## src/rtl/mem_arbiter.sv

```systemverilog
// Shared main-memory arbiter: serves D-cache stores, D-cache block fills and
// I-cache block fills (fixed priority) with pipelined word reads.
module mem_arbiter #(
  parameter int ADDR_W      = 16,
  parameter int DATA_W      = 16,
  parameter int BLOCK_WORDS = 8
) (
  input  logic                           clk,
  input  logic                           rst,
  input  logic                           i_miss,
  input  logic [ADDR_W-1:0]              i_miss_addr,
  input  logic                           d_miss,
  input  logic [ADDR_W-1:0]              d_miss_addr,
  input  logic                           d_wr_req,
  input  logic [ADDR_W-1:0]              d_wr_addr,
  input  logic [DATA_W-1:0]              d_wr_data,
  output logic                           mem_en,
  output logic                           mem_wr,
  output logic [ADDR_W-1:0]              mem_addr,
  output logic [DATA_W-1:0]              mem_wdata,
  input  logic [DATA_W-1:0]              mem_rdata,
  input  logic                           mem_data_valid,
  output logic [DATA_W-1:0]              fill_data,
  output logic [$clog2(BLOCK_WORDS)-1:0] fill_word,
  output logic                           i_fill_we,
  output logic                           d_fill_we,
  output logic                           i_fill_done,
  output logic                           d_fill_done,
  output logic                           d_wr_ack,
  output logic                           busy
);

  localparam int WI_W = $clog2(BLOCK_WORDS);

  localparam logic [1:0] ST_IDLE   = 2'd0;
  localparam logic [1:0] ST_WRITE  = 2'd1;
  localparam logic [1:0] ST_FILL_D = 2'd2;
  localparam logic [1:0] ST_FILL_I = 2'd3;

  localparam logic [ADDR_W-1:0] BLOCK_MASK = ~ADDR_W'(2 * BLOCK_WORDS - 1);
  localparam logic [ADDR_W-1:0] WORD_MASK  = ~ADDR_W'(1);
  localparam logic [WI_W:0]     ISSUE_INC  = {{WI_W{1'b0}}, 1'b1};
  localparam logic [WI_W-1:0]   RECV_INC   = {{(WI_W-1){1'b0}}, 1'b1};
  localparam logic [WI_W-1:0]   RECV_LAST  = WI_W'(BLOCK_WORDS - 1);

  logic [1:0]        state_q, state_d;
  logic [ADDR_W-1:0] addr_q, addr_d;
  logic [DATA_W-1:0] wdata_q, wdata_d;
  logic [WI_W:0]     issue_cnt_q, issue_cnt_d;
  logic [WI_W-1:0]   recv_cnt_q, recv_cnt_d;
  logic              in_fill_s, issuing_s, rx_s, last_rx_s;

  // issue_cnt MSB marks all words issued; fill addresses OR the word offset
  // into a block-aligned base so they can never carry out of the block.
  assign in_fill_s = (state_q == ST_FILL_D) || (state_q == ST_FILL_I);
  assign issuing_s = in_fill_s && !issue_cnt_q[WI_W];
  assign rx_s      = in_fill_s && mem_data_valid;
  assign last_rx_s = rx_s && (recv_cnt_q == RECV_LAST);

  // Next-state: grant in IDLE, count issues and returns during fills.
  always_comb begin
    state_d     = state_q;
    addr_d      = addr_q;
    wdata_d     = wdata_q;
    issue_cnt_d = issue_cnt_q;
    recv_cnt_d  = recv_cnt_q;
    case (state_q)
      ST_IDLE: begin
        issue_cnt_d = '0;
        recv_cnt_d  = '0;
        if (d_wr_req) begin
          state_d = ST_WRITE;
          addr_d  = d_wr_addr;
          wdata_d = d_wr_data;
        end else if (d_miss) begin
          state_d = ST_FILL_D;
          addr_d  = d_miss_addr & BLOCK_MASK;
        end else if (i_miss) begin
          state_d = ST_FILL_I;
          addr_d  = i_miss_addr & BLOCK_MASK;
        end else begin
          state_d = ST_IDLE;
        end
      end
      ST_WRITE: begin
        state_d = ST_IDLE;
      end
      ST_FILL_D, ST_FILL_I: begin
        if (issuing_s) begin
          issue_cnt_d = issue_cnt_q + ISSUE_INC;
        end else begin
          issue_cnt_d = issue_cnt_q;
        end
        if (rx_s) begin
          recv_cnt_d = recv_cnt_q + RECV_INC;
        end else begin
          recv_cnt_d = recv_cnt_q;
        end
        if (last_rx_s) begin
          state_d = ST_IDLE;
        end else begin
          state_d = state_q;
        end
      end
      default: begin
        state_d = ST_IDLE;
      end
    endcase
  end

  // State and datapath registers.
  always_ff @(posedge clk or posedge rst) begin
    if (rst) begin
      state_q     <= ST_IDLE;
      addr_q      <= '0;
      wdata_q     <= '0;
      issue_cnt_q <= '0;
      recv_cnt_q  <= '0;
    end else begin
      state_q     <= state_d;
      addr_q      <= addr_d;
      wdata_q     <= wdata_d;
      issue_cnt_q <= issue_cnt_d;
      recv_cnt_q  <= recv_cnt_d;
    end
  end

  // Outputs decode from state; fill strobes follow mem_data_valid directly.
  always_comb begin
    mem_en      = 1'b0;
    mem_wr      = 1'b0;
    mem_addr    = '0;
    mem_wdata   = '0;
    d_wr_ack    = 1'b0;
    if (state_q == ST_WRITE) begin
      mem_en    = 1'b1;
      mem_wr    = 1'b1;
      mem_addr  = addr_q & WORD_MASK;
      mem_wdata = wdata_q;
      d_wr_ack  = 1'b1;
    end else if (issuing_s) begin
      mem_en    = 1'b1;
      mem_addr  = addr_q | ADDR_W'({issue_cnt_q[WI_W-1:0], 1'b0});
    end else begin
      mem_en    = 1'b0;
    end
    fill_data   = rx_s ? mem_rdata : '0;
    fill_word   = rx_s ? recv_cnt_q : '0;
    i_fill_we   = rx_s && (state_q == ST_FILL_I);
    d_fill_we   = rx_s && (state_q == ST_FILL_D);
    i_fill_done = last_rx_s && (state_q == ST_FILL_I);
    d_fill_done = last_rx_s && (state_q == ST_FILL_D);
    busy        = (state_q != ST_IDLE);
  end

endmodule
```

## config.mk

```make
export PLATFORM = ihp-sg13g2
export DESIGN_NAME = mem_arbiter
export DESIGN_NICKNAME = d
export VERILOG_FILES = /design/src/rtl/mem_arbiter.sv
export SDC_FILE = /design/constraint.sdc
export NUM_CORES = 1
export LEC_CHECK = 0
export BUFFER_PORTS_ARGS = -buffer_cell sg13g2_buf_2
export CORE_MARGIN = 24
export CORE_UTILIZATION = 42
export CTS_CLUSTER_DIAMETER = 60
export CTS_CLUSTER_SIZE = 7
export DETAILED_ROUTE_END_ITERATION = 16
export PLACE_DENSITY = 0.89
export SYNTH_ARGS = -nofsm -noshare
export SYNTH_HDL_FRONTEND = slang
export SYNTH_SLANG_ARGS = --single-unit
```

## constraint.sdc

```tcl
create_clock -name clk -period 1.1 [get_ports clk]
set_input_delay 0.165 -clock clk [delete_from_list [all_inputs] [get_ports clk]]
set_output_delay 0.165 -clock clk [all_outputs]
set_load 0.02 [all_outputs]
```

==> results of run 1 <==
## worst max path at each step
stage | slack (ns) | cells after the start | to | start
6_report | -0.05 | 6 | mem_addr[14] | state_q[1]
5_1_grt | -0.11 | 6 | mem_addr[14] | state_q[1]
4_1_cts | -0.03 | 5 | mem_addr[2] | state_q[1]
3_5_place_dp | 0.03 | 5 | mem_wdata[11] | state_q[0]
3_3_place_gp | 0.07 | 5 | mem_wdata[12] | state_q[0]
2_1_floorplan | 0.01 | 1 | addr_q[0] | rst
## metrics by stage
stage	worst slack, ns	std cells	power, mW	TNS, ns
2_1_floorplan	0.0128	223	4.75	0
3_3_place_gp	0.0725	378	5.57	0
3_5_place_dp	0.0347	378	5.67	0
4_1_cts	-0.0337	400	6.89	-0.479
5_1_grt	-0.107	406	7.79	-3.57
6_report	-0.0501	406	7.42	-0.909
## logic make-up after synthesis
kind of cell / Yosys count / share of synthesized area
AOI/OAI and AO/OA: 22 / 0.0490
xor gates and xnor gates: 1 / 0.00350
buffers and inverters: 25 / 0.0498
DFF: 41 / 0.484
muxes: 54 / 0.239
and+or+nand+nor: 80 / 0.175
## worst max-delay path, cell delays in order (launching register included)
cell	delay, ns
dfrbpq_2	0.22
nor2b_2	0.15
nor2_2	0.07
inv_4	0.05
buf_8	0.08
and2_1	0.11
buf_8	0.09
## placed cells by master, fill, tap and decap left out
master	count
a21o_1	1
a21oi_1	5
a21oi_2	2
and2_1	43
and2_2	6
buf_1	22
buf_16	1
buf_2	102
buf_4	10
buf_8	54
dfrbpq_1	37
dfrbpq_2	4
inv_1	15
inv_2	1
inv_4	3
mux2_1	48
mux2_2	6
nand2_1	1
nand2_2	2
nand2b_1	1
nand3_1	9
nand3b_1	1
nand4_1	1
nor2_1	1
nor2_2	9
nor2b_1	1
nor2b_2	2
nor3_1	1
nor3_2	2
o21ai_1	14
xnor2_1	1
## layout make-up
| cell class | instances | area [um^2] | area share |
|---|---|---|---|
| sequential | 41 | 2020 | 0.301 |
| inverter | 12 | 83.5 | 0.0125 |
| clock inverter | 7 | 38.1 | 0.00570 |
| multi-input combinational | 157 | 2000 | 0.299 |
| clock buffer | 9 | 131 | 0.0195 |
| timing repair buffer | 180 | 2420 | 0.362 |
## where the power goes
group	internal (mW)	total, mW	switching, mW
combinational	2.04	3.44	1.41
sequential	3.01	3.31	0.305
clock	0.319	0.669	0.349
## registers in the layout, summed over array words and instances, names as in the netlist
name,count
addr_q,16
wdata_q,16
issue_cnt_q,4
recv_cnt_q,3
state_q,2
## routing by layer
metal   track usage  vias up  wire, um
Metal1            -     1142         -
Metal2        0.191      996      7130
Metal3        0.108       54      5000
Metal4      0.00317        0       338
Metal5            0        -         0
## repair_timing
item | in CTS | in global routing
setup buffers | 6 | 6
gates resized for setup | 55 | 42
endpoints found under the setup margin | 58 | 60
pin swaps | 14 | 14
==> results.md, run 1 <==
- Max clock buf depth: 2
- Min-Delay Endpoint: addr_q[1]
- Clock Root Buffer: buf_4
- Largest area contributor in the netlist: dfrbpq_1
- Placer Congestion: 0.592
- Drt drc: 0
- Hold Path Cell Cnt: 3
- Core area: 9390 um^2
- Worst reg2reg path depth: 5
- Grt total ovfl: 0
- Pwr/cell area: 1110 nW/um^2
- Area share of the largest cell type after synthesis: 0.484
- Max-fanout violation count: 0
- Tcrit/Tclk final: 1.05
- Vias/cell: 5.40
- Fin nets: 487
- Critical R2R Capture: wdata_q[15]
- Initial Utilization: 0.442
- Clk sink count: 41
- Die ar.: 21,700 um^2
- TritonCTS buffer count: 9
- Critical Path AT: 0.99 ns
- Synth Instances: 223
- Synth warn: 1
- Min Hold Slack: 0.105 ns
- Slew @ Worst Pin: 0.222 ns
- Finished Core Util: 0.712
- Clk pin slew, worst setup/hold paths: 0.04 ns
- Largest net degree at the start of global routing: 9
- Fin crit period: 1.15 ns
- Relative max-transition margin: 0.912
- Final Cell Area: 6690 um^2
- Synth Net Count: 309
- Kind of critical path: flip-flop to primary output
- Avg Inst Size Synth: 18.6 um^2
- Post-synth top flop: dfrbpq_1
- Synthesized cell area: 4150 um^2
- Seq/Total Area, Yosys: 0.484
- Antenna diodes: 0
- Final Hold Violating Endpoints: 0
- Placed wire-length estimate: 9510 um
- Startpoint types: flip-flop
- Reg-to-reg slack, setup: 0.08 ns
- Peak Freq: 870 MHz
- Area delta synth->final: 61.1%
- Fillers: 399
- Clock Latency Late Sink: 0.23 ns
- Hold-fix buffers, CTS: 0
- PortBufs: 136
- Number of placed I/O pins: 145
- CTS tree: done
- Status: finished, violations left
- Top-count cell post-synth: and2_1
- Synth cell types: 25
- Slew Limit Fails: 0
- DR iter-0 viols: 114
- Clk_skew: 0.00368 ns
- CP Max Fanout: 5
- 1st-pass router iterations: 4
- Static Leak: 250 nW
- Die X: 147 um
- Total Routing Usage GR: 0.0730
- Htree depth: 3
- Die height: 147 um
- DR vias: 2,192
- Tapcells: 0
- Number of global-route vias before repair: 2,296
- Routed len/inst: 30.7 um
- Final wirelength: 12,500 um
- Antenna violations before repair: 0
- RR Startpoint: state_q[1]
- Placed inst area: 5520 um^2
- Share of layout cells above drive strength 1: 0.502
- Final setup vio count: 35
- Failing checks: setup timing
- First-pass GRT wire length: 17,000 um
- Max_cap viols: 0
- Worst min path class: input port to flip-flop
- ANT nets after route: 0
- Final setup margin: -0.0501 ns
- # rows: 25
- Min-delay src: d_wr_addr[1]
- Max VDD drop: 7.17 mV
- Synth cell count leaders: and2_1, mux2_1, dfrbpq_1, o21ai_1, inv_1
- Ranking of synthesized cells by area: dfrbpq_1, mux2_1, and2_1
- RSZ-0062 raised after global routing: yes
- CP required: 0.94 ns
- Crit path capture type: primary output
- Yosys reg bits: 41
No activity file was read; power rests on OpenSTA's default activity.
==> inputs of run 2 (changes only) <==
- ABC_AREA: unset -> 1
- CORE_MARGIN: 24 -> 20
- CTS_CLUSTER_SIZE: 7 -> 5
- PLACE_DENSITY: 0.89 -> 0.88
==> run 2 against run 1 <==
Compared with the run above: the flow still finishes with violations (setup timing); die area is 8.9% lower; combinational power fell by 6%; power decreased by 3.6%; design area is 4.4% lower; critical endpoint is now mem_wdata[9]; largest cell class unchanged.
==> results.md, run 2 <==
- Comb power frac: 0.454 (-0.010)
- DR vias: 2,567 (+17%)
- Number of placed I/O pins: 145 (unchanged)
- PortBufs: 136 (unchanged)
- ANT nets after route: 0 (unchanged)
- Worst min path class: input port to flip-flop
- Slew Limit Fails: 0 (unchanged)
- Max_cap viols: 0 (unchanged)
- Share of layout cells above drive strength 1: 0.419 (-0.0831)
- Failing checks: setup timing
- CP required: 0.94 ns (about the same)
- # rows: 25 (unchanged)
- Routed len/inst: 24.1 um (-22%)
- CTS tree: done
- TritonCTS buffer count: 9 (unchanged)
- First-pass GRT wire length: 16,200 um (-4.4%)
- 1st-pass router iterations: 4 (unchanged)
- Clk pin slew, worst setup/hold paths: 0.05 ns (about the same)
- Ranking of synthesized cells by area: dfrbpq_1, nor2b_1, nand2_1
- Htree depth: 3 (unchanged)
- Slew @ Worst Pin: 0.333 ns (+0.112 ns)
- Total power: 7.16 mW (-3.6%)
- Max VDD drop: 11.0 mV (+53%)
- Largest area contributor in the netlist: dfrbpq_1
- Clk sink count: 41 (unchanged)
- Hold-fix buffers, CTS: 0 (unchanged)
- Synth cell count leaders: nand2_1, nor2b_1, dfrbpq_1, nand3_1, nor2_1
- Tapcells: 0 (unchanged)
- Placed inst area: 5600 um^2 (+1.6%)
- Final setup margin: -0.0601 ns (-0.0100 ns)
- Yosys reg bits: 41 (unchanged)
- Die ar.: 19,800 um^2 (-8.9%)
- Initial Utilization: 0.449 (+0.00706)
- Fin Setup TNS: -1.30 ns (-0.392 ns)
- Synth warn: 1 (unchanged)
- Peak Freq: 862 MHz (-0.86%)
- Synth Net Count: 379 (+23%)
- Grt total ovfl: 0 (unchanged)
- Placer Congestion: 0.583 (-1.5%)
- Synth Instances: 293 (+31%)
- Status: finished, violations left
- Max clock buf depth: 2 (unchanged)
- Biggest regs: addr_q: 16 flops, wdata_q: 16 flops, issue_cnt_q: 4 flops
- Flop pwr share: 0.453 (+0.007)
- Min-delay src: d_wr_addr[0]
- Final wirelength: 12,000 um (-4.1%)
- Final Hold Violating Endpoints: 0 (unchanged)
- Pwr/cell area: 1120 nW/um^2 (+0.84%)
- Seq/Total Area, Yosys: 0.472 (-0.0122)
- Clk_skew: 0.00748 ns (+0.00380 ns)
- Relative max-transition margin: 0.867 (-0.0445)
- Static Leak: 250 nW (+0.17%)
- Startpoint types: flip-flop
- Area delta synth->final: 50.2%
- DR iter-0 viols: 132 (+16%)
- Core area: 9480 um^2 (+0.97%)
- Clock Latency Late Sink: 0.22 ns (about the same)
- Synthesized cell area: 4260 um^2 (+2.6%)
- Final setup vio count: 41 (+17%)
- Avg Inst Size Synth: 14.5 um^2 (-22%)
- Tcrit/Tclk final: 1.05 (+0.00911)
- Number of global-route vias before repair: 2,417 (+5.3%)
- Synth cell types: 21 (-16%)
- Vias/cell: 5.18 (-4.1%)
- Clock power share: 0.093 (+0.003)
- Total Routing Usage GR: 0.0745 (+0.00150)
- Clock Root Buffer: buf_4
- Most frequent cells in the layout: buf_2, nand2_1, buf_1
- Die height: 141 um (-4.6%)
- Top-count cell post-synth: nand2_1
- Switching portion of total power: 0.313 (+0.0351)
- CP Max Fanout: 6 (+1)
- Die X: 141 um (-4.6%)
- Placed wire-length estimate: 9200 um (-3.3%)
- Post-synth top flop: dfrbpq_1
- RR Startpoint: state_q[1]
- Largest net degree at the start of global routing: 9 (unchanged)
- Fin nets: 577 (+18%)
- Final Cell Area: 6390 um^2 (-4.4%)
- Kind of critical path: flip-flop to primary output
- Fin crit period: 1.16 ns (+0.0100 ns)
- Crit path capture type: primary output
- P_int: 4.92 mW (-8.3%)
- Sw Pwr: 2.24 mW (+8.6%)
- Max-fanout violation count: 0 (unchanged)
- RSZ-0062 raised after global routing: yes
- Most common cell after layout, fill and taps aside: buf_2
- Drt drc: 0 (unchanged)
- Crit path from: state_q[1]
- Antenna diodes: 0 (unchanged)
- Area share of the largest cell type after synthesis: 0.472 (-0.0122)
- Antenna violations before repair: 0 (unchanged)
- Critical Path AT: 1.00 ns (about the same)
run 2: cell count changes after synthesis, sizes merged, moves of 7 or more:
| cell | before | now |
|---|---|---|
| a21oi | 7 | 14 |
| and2 | 49 | 0 |
| inv | 12 | 22 |
| mux2 | 54 | 9 |
| nand2 | 3 | 56 |
| nand2b | 1 | 16 |
| nand3 | 9 | 37 |
| nor2 | 10 | 28 |
| nor2b | 3 | 44 |
run 2: layout make-up:
class / instances / area [um^2]
Multi-Input combinational cell: 215 / 2000
Sequential cell: 41 / 2010
Clock buffer: 9 / 131
Timing Repair Buffer: 202 / 2070
Fill cell: 458 / 3090
Inverter: 22 / 142
Clock inverter: 7 / 38.1
run 2: routing by layer:
layer | vias to the layer above | share of wire | global-route usage | routed length (um)
Metal1 | 1365 | - | - | -
Metal2 | 1143 | 0.57 | 0.197 | 6850
Metal3 | 57 | 0.41 | 0.112 | 4850
Metal4 | 2 | 0.022 | 0 | 260
Metal5 | - | 0.000084 | 0 | 1
run 2: worst paths after layout:
| kind | slack [ns] | depth (start not counted) | end |
|---|---|---|---|
| max | -0.06 | 6 | mem_wdata[9] |
| min | 0.10 | 3 | addr_q[0] |
| max reg2reg | 0.03 | 6 | wdata_q[14] |
| min reg2reg | 0.30 | 2 | addr_q[15] |
| max in group asynchronous | 0.52 | 4 | wdata_q[10] |
| min in group asynchronous | 0.32 | 2 | addr_q[5] |
run 2: timing repair:
action | CTS | global route
gates resized for setup | 11 | 48
cloned | 0 | 0
pin swaps | 3 | 10
setup endpoints to repair | 53 | 56
setup buffers | 7 | 29
run 2: stage by stage:
step,hold slack (ns),std cells,utilization,setup slack (ns)
2_1_floorplan,0.264,293,-,0.0128
3_3_place_gp,0.280,444,0.591,0.0626
3_5_place_dp,0.284,444,0.591,0.0125
4_1_cts,0.0997,467,0.618,-0.0487
5_1_grt,0.0995,496,0.674,-0.146
6_report,0.105,496,0.674,-0.0601
run 2: worst max-delay path: stages, from the launching register on:
cell,delay [ns]
dfrbpq_2,0.24
nor2_2,0.10
buf_2,0.11
inv_4,0.05
buf_2,0.09
nor2b_1,0.07
buf_2,0.11
run 2: power groups by stage:
stage,clock [mW],sequential (mW),combinational [mW]
after floorplan,0,3.19,1.72
after global placement,0,3.23,2.55
after detailed placement,0,3.26,2.61
after CTS,0.674,3.23,2.73
after global routing,0.727,3.28,3.51
final,0.665,3.24,3.25
run 2: kinds of logic after synthesis:
family,share of synthesized area
AOI/OAI and AO/OA,0.0503
and+or+nand+nor,0.358
buffers and inverters,0.0810
muxes,0.0384
DFF,0.472
==> inputs of run 3 (changes only) <==
- PLACE_DENSITY: 0.88 -> 0.81
==> run 3 against run 2 <==
Compared with the run above: the run still ends with setup timing unresolved; worst setup slack gained 0.019 ns; critical path depth up 1; sequential power about the same; critical path type unchanged; highest routed layer is now Metal4.
==> results.md, run 3 (synthesis gave the netlist of run 2 again) <==
- Most common cell after layout, fill and taps aside: buf_2
- Core area: 9480 um^2 (unchanged)
- Htree depth: 3 (unchanged)
- Clk sink count: 41 (unchanged)
- Max clock buf depth: 2 (unchanged)
- TritonCTS buffer count: 9 (unchanged)
- First-pass GRT wire length: 16,600 um (+2.1%)
- Status: finished, violations left
- Static Leak: 250 nW (about the same)
- Pre-CTS setup slack: 0.0339 ns (+0.0215 ns)
- Min-delay src: d_wr_addr[2]
- PortBufs: 136 (unchanged)
- Max-fanout violation count: 0 (unchanged)
- Multi-input logic area: 2000 um^2 (about the same)
- Crit path from: state_q[0]
- Worst reg2reg path depth: 7 (+1)
- Clk_skew: 0.00285 ns (-0.00464 ns)
- Tcrit/Tclk final: 1.04 (-0.0176)
- Fin crit period: 1.14 ns (-0.0193 ns)
- Most frequent cells in the layout: buf_2, nand2_1, dfrbpq_1
- Number of placed I/O pins: 145 (unchanged)
- Startpoint types: flip-flop
- # rows: 25 (unchanged)
- Die ar.: 19,800 um^2 (unchanged)
- Final setup margin: -0.0408 ns (+0.0193 ns)
- Kind of critical path: flip-flop to primary output
- Die height: 141 um (unchanged)
- Placed Cells: 449 (+1.1%)
- CP Max Fanout: 5 (-1)
- Relative max-transition margin: 0.909 (+0.0421)
- Critical Path AT: 0.98 ns (-0.02 ns)
- 1st-pass router iterations: 4 (unchanged)
- Initial Utilization: 0.449 (unchanged)
- Grt total ovfl: 0 (unchanged)
- Area delta synth->final: 48.3%
- Biggest regs: addr_q: 16 flops, wdata_q: 16 flops, issue_cnt_q: 4 flops
- Vias/cell: 5.09 (-1.7%)
- Final Hold Violating Endpoints: 0 (unchanged)
- Drt drc: 0 (unchanged)
- Slew Limit Fails: 0 (unchanged)
- Slew @ Worst Pin: 0.228 ns (-0.106 ns)
- Number of global-route vias before repair: 2,528 (+4.6%)
- Antenna violations before repair: 0 (unchanged)
- Finished Core Util: 0.666 (-0.00842)
- Antenna diodes: 0 (unchanged)
- Worst min path class: input port to flip-flop
- Placer Congestion: 0.564 (-3.3%)
- Max_cap viols: 0 (unchanged)
- Total Routing Usage GR: 0.0763 (+0.00180)
- RSZ-0062 raised after global routing: yes
- Die X: 141 um (unchanged)
- Share of layout cells above drive strength 1: 0.425 (+0.00539)
- Largest net degree at the start of global routing: 9 (unchanged)
- ANT nets after route: 0 (unchanged)
- Clock Root Buffer: buf_4
- CTS tree: done
- Sequential Area: 2010 um^2 (unchanged)
- DR vias: 2,468 (-3.9%)
- Final wirelength: 11,700 um (-2.3%)
- Max VDD drop: 12.1 mV (+10%)
- Failing checks: setup timing
- Fin nets: 566 (-1.9%)
- Final setup vio count: 20 (-51%)
- Peak Freq: 877 MHz (+1.7%)
- Fillers: 480 (+4.8%)
- DR iter-0 viols: 156 (+18%)
- Clock Latency Late Sink: 0.23 ns (about the same)
- Tapcells: 0 (unchanged)
- Finished Layout Cells: 485 (-2.2%)
- Clk pin slew, worst setup/hold paths: 0.04 ns (about the same)
- CP required: 0.94 ns (about the same)
- Crit path capture type: primary output
- Pwr/cell area: 1130 nW/um^2 (+1.1%)
- Routed len/inst: 24.1 um (about the same)
- RR Startpoint: state_q[1]
- Hold Path Cell Cnt: 3 (unchanged)
- Placed wire-length estimate: 9270 um (+0.85%)
## run 3: cell count changes in the layout (fill, tap and decap cells not counted), sizes merged
cell / change
buf: -11
## run 3: worst max-delay path: stages, from the launching register on
cell	delay (ns)
dfrbpq_2	0.20
inv_4	0.03
nor2_2	0.08
buf_2	0.11
inv_4	0.05
buf_1	0.08
nor2b_1	0.08
buf_2	0.12
## run 3: path summary, 6_finish.rpt
check | end | slack (ns)
setup / recovery | mem_wdata[6] | -0.04
hold / removal | addr_q[2] | 0.11
setup reg to reg | addr_q[6] | 0.02
hold reg to reg | addr_q[8] | 0.30
max in group asynchronous | wdata_q[1] | 0.33
min in group asynchronous | addr_q[7] | 0.30
## run 3: per-layer routing
metal   routed length, um  track usage
Metal2               6970        0.206
Metal3               4500        0.111
Metal4                209            0
Metal5                  0            0
## run 3: layout make-up
| cell class | count | share of cell area |
|---|---|---|
| Sequential cell | 41 | 0.319 |
| Inverter | 22 | 0.0230 |
| Clock inverter | 7 | 0.00604 |
| Timing Repair Buffer | 191 | 0.315 |
| Multi-Input combinational cell | 215 | 0.316 |
| Clock buffer | 9 | 0.0207 |
## run 3: timing repair
| action | CTS | global route |
|---|---|---|
| gates cloned | 0 | 0 |
| setup buffers | 12 | 11 |
| hold buffers | 0 | 0 |
| pin swaps | 4 | 1 |
| gates resized for setup | 15 | 49 |
| endpoints found under the setup margin | 55 | 70 |
## run 3: per-stage QoR
step | cell area [um^2] | setup TNS [ns] | hold WS [ns] | power [mW]
floorplan | 4260 | 0 | 0.264 | 4.91
CTS | 5910 | -0.286 | 0.101 | 6.74
global route | 6310 | -3.67 | 0.105 | 7.53
finish | 6310 | -0.349 | 0.106 | 7.14
global placement | 5580 | 0 | 0.279 | 5.74
detailed placement | 5580 | 0 | 0.285 | 5.83
## run 3: power breakdown
group / switching, mW / total (mW) / internal, mW
combinational: 1.62 / 3.24 / 1.63
clock: 0.343 / 0.663 / 0.319
sequential: 0.242 / 3.24 / 2.99
total: 2.20 / 7.14 / 4.94
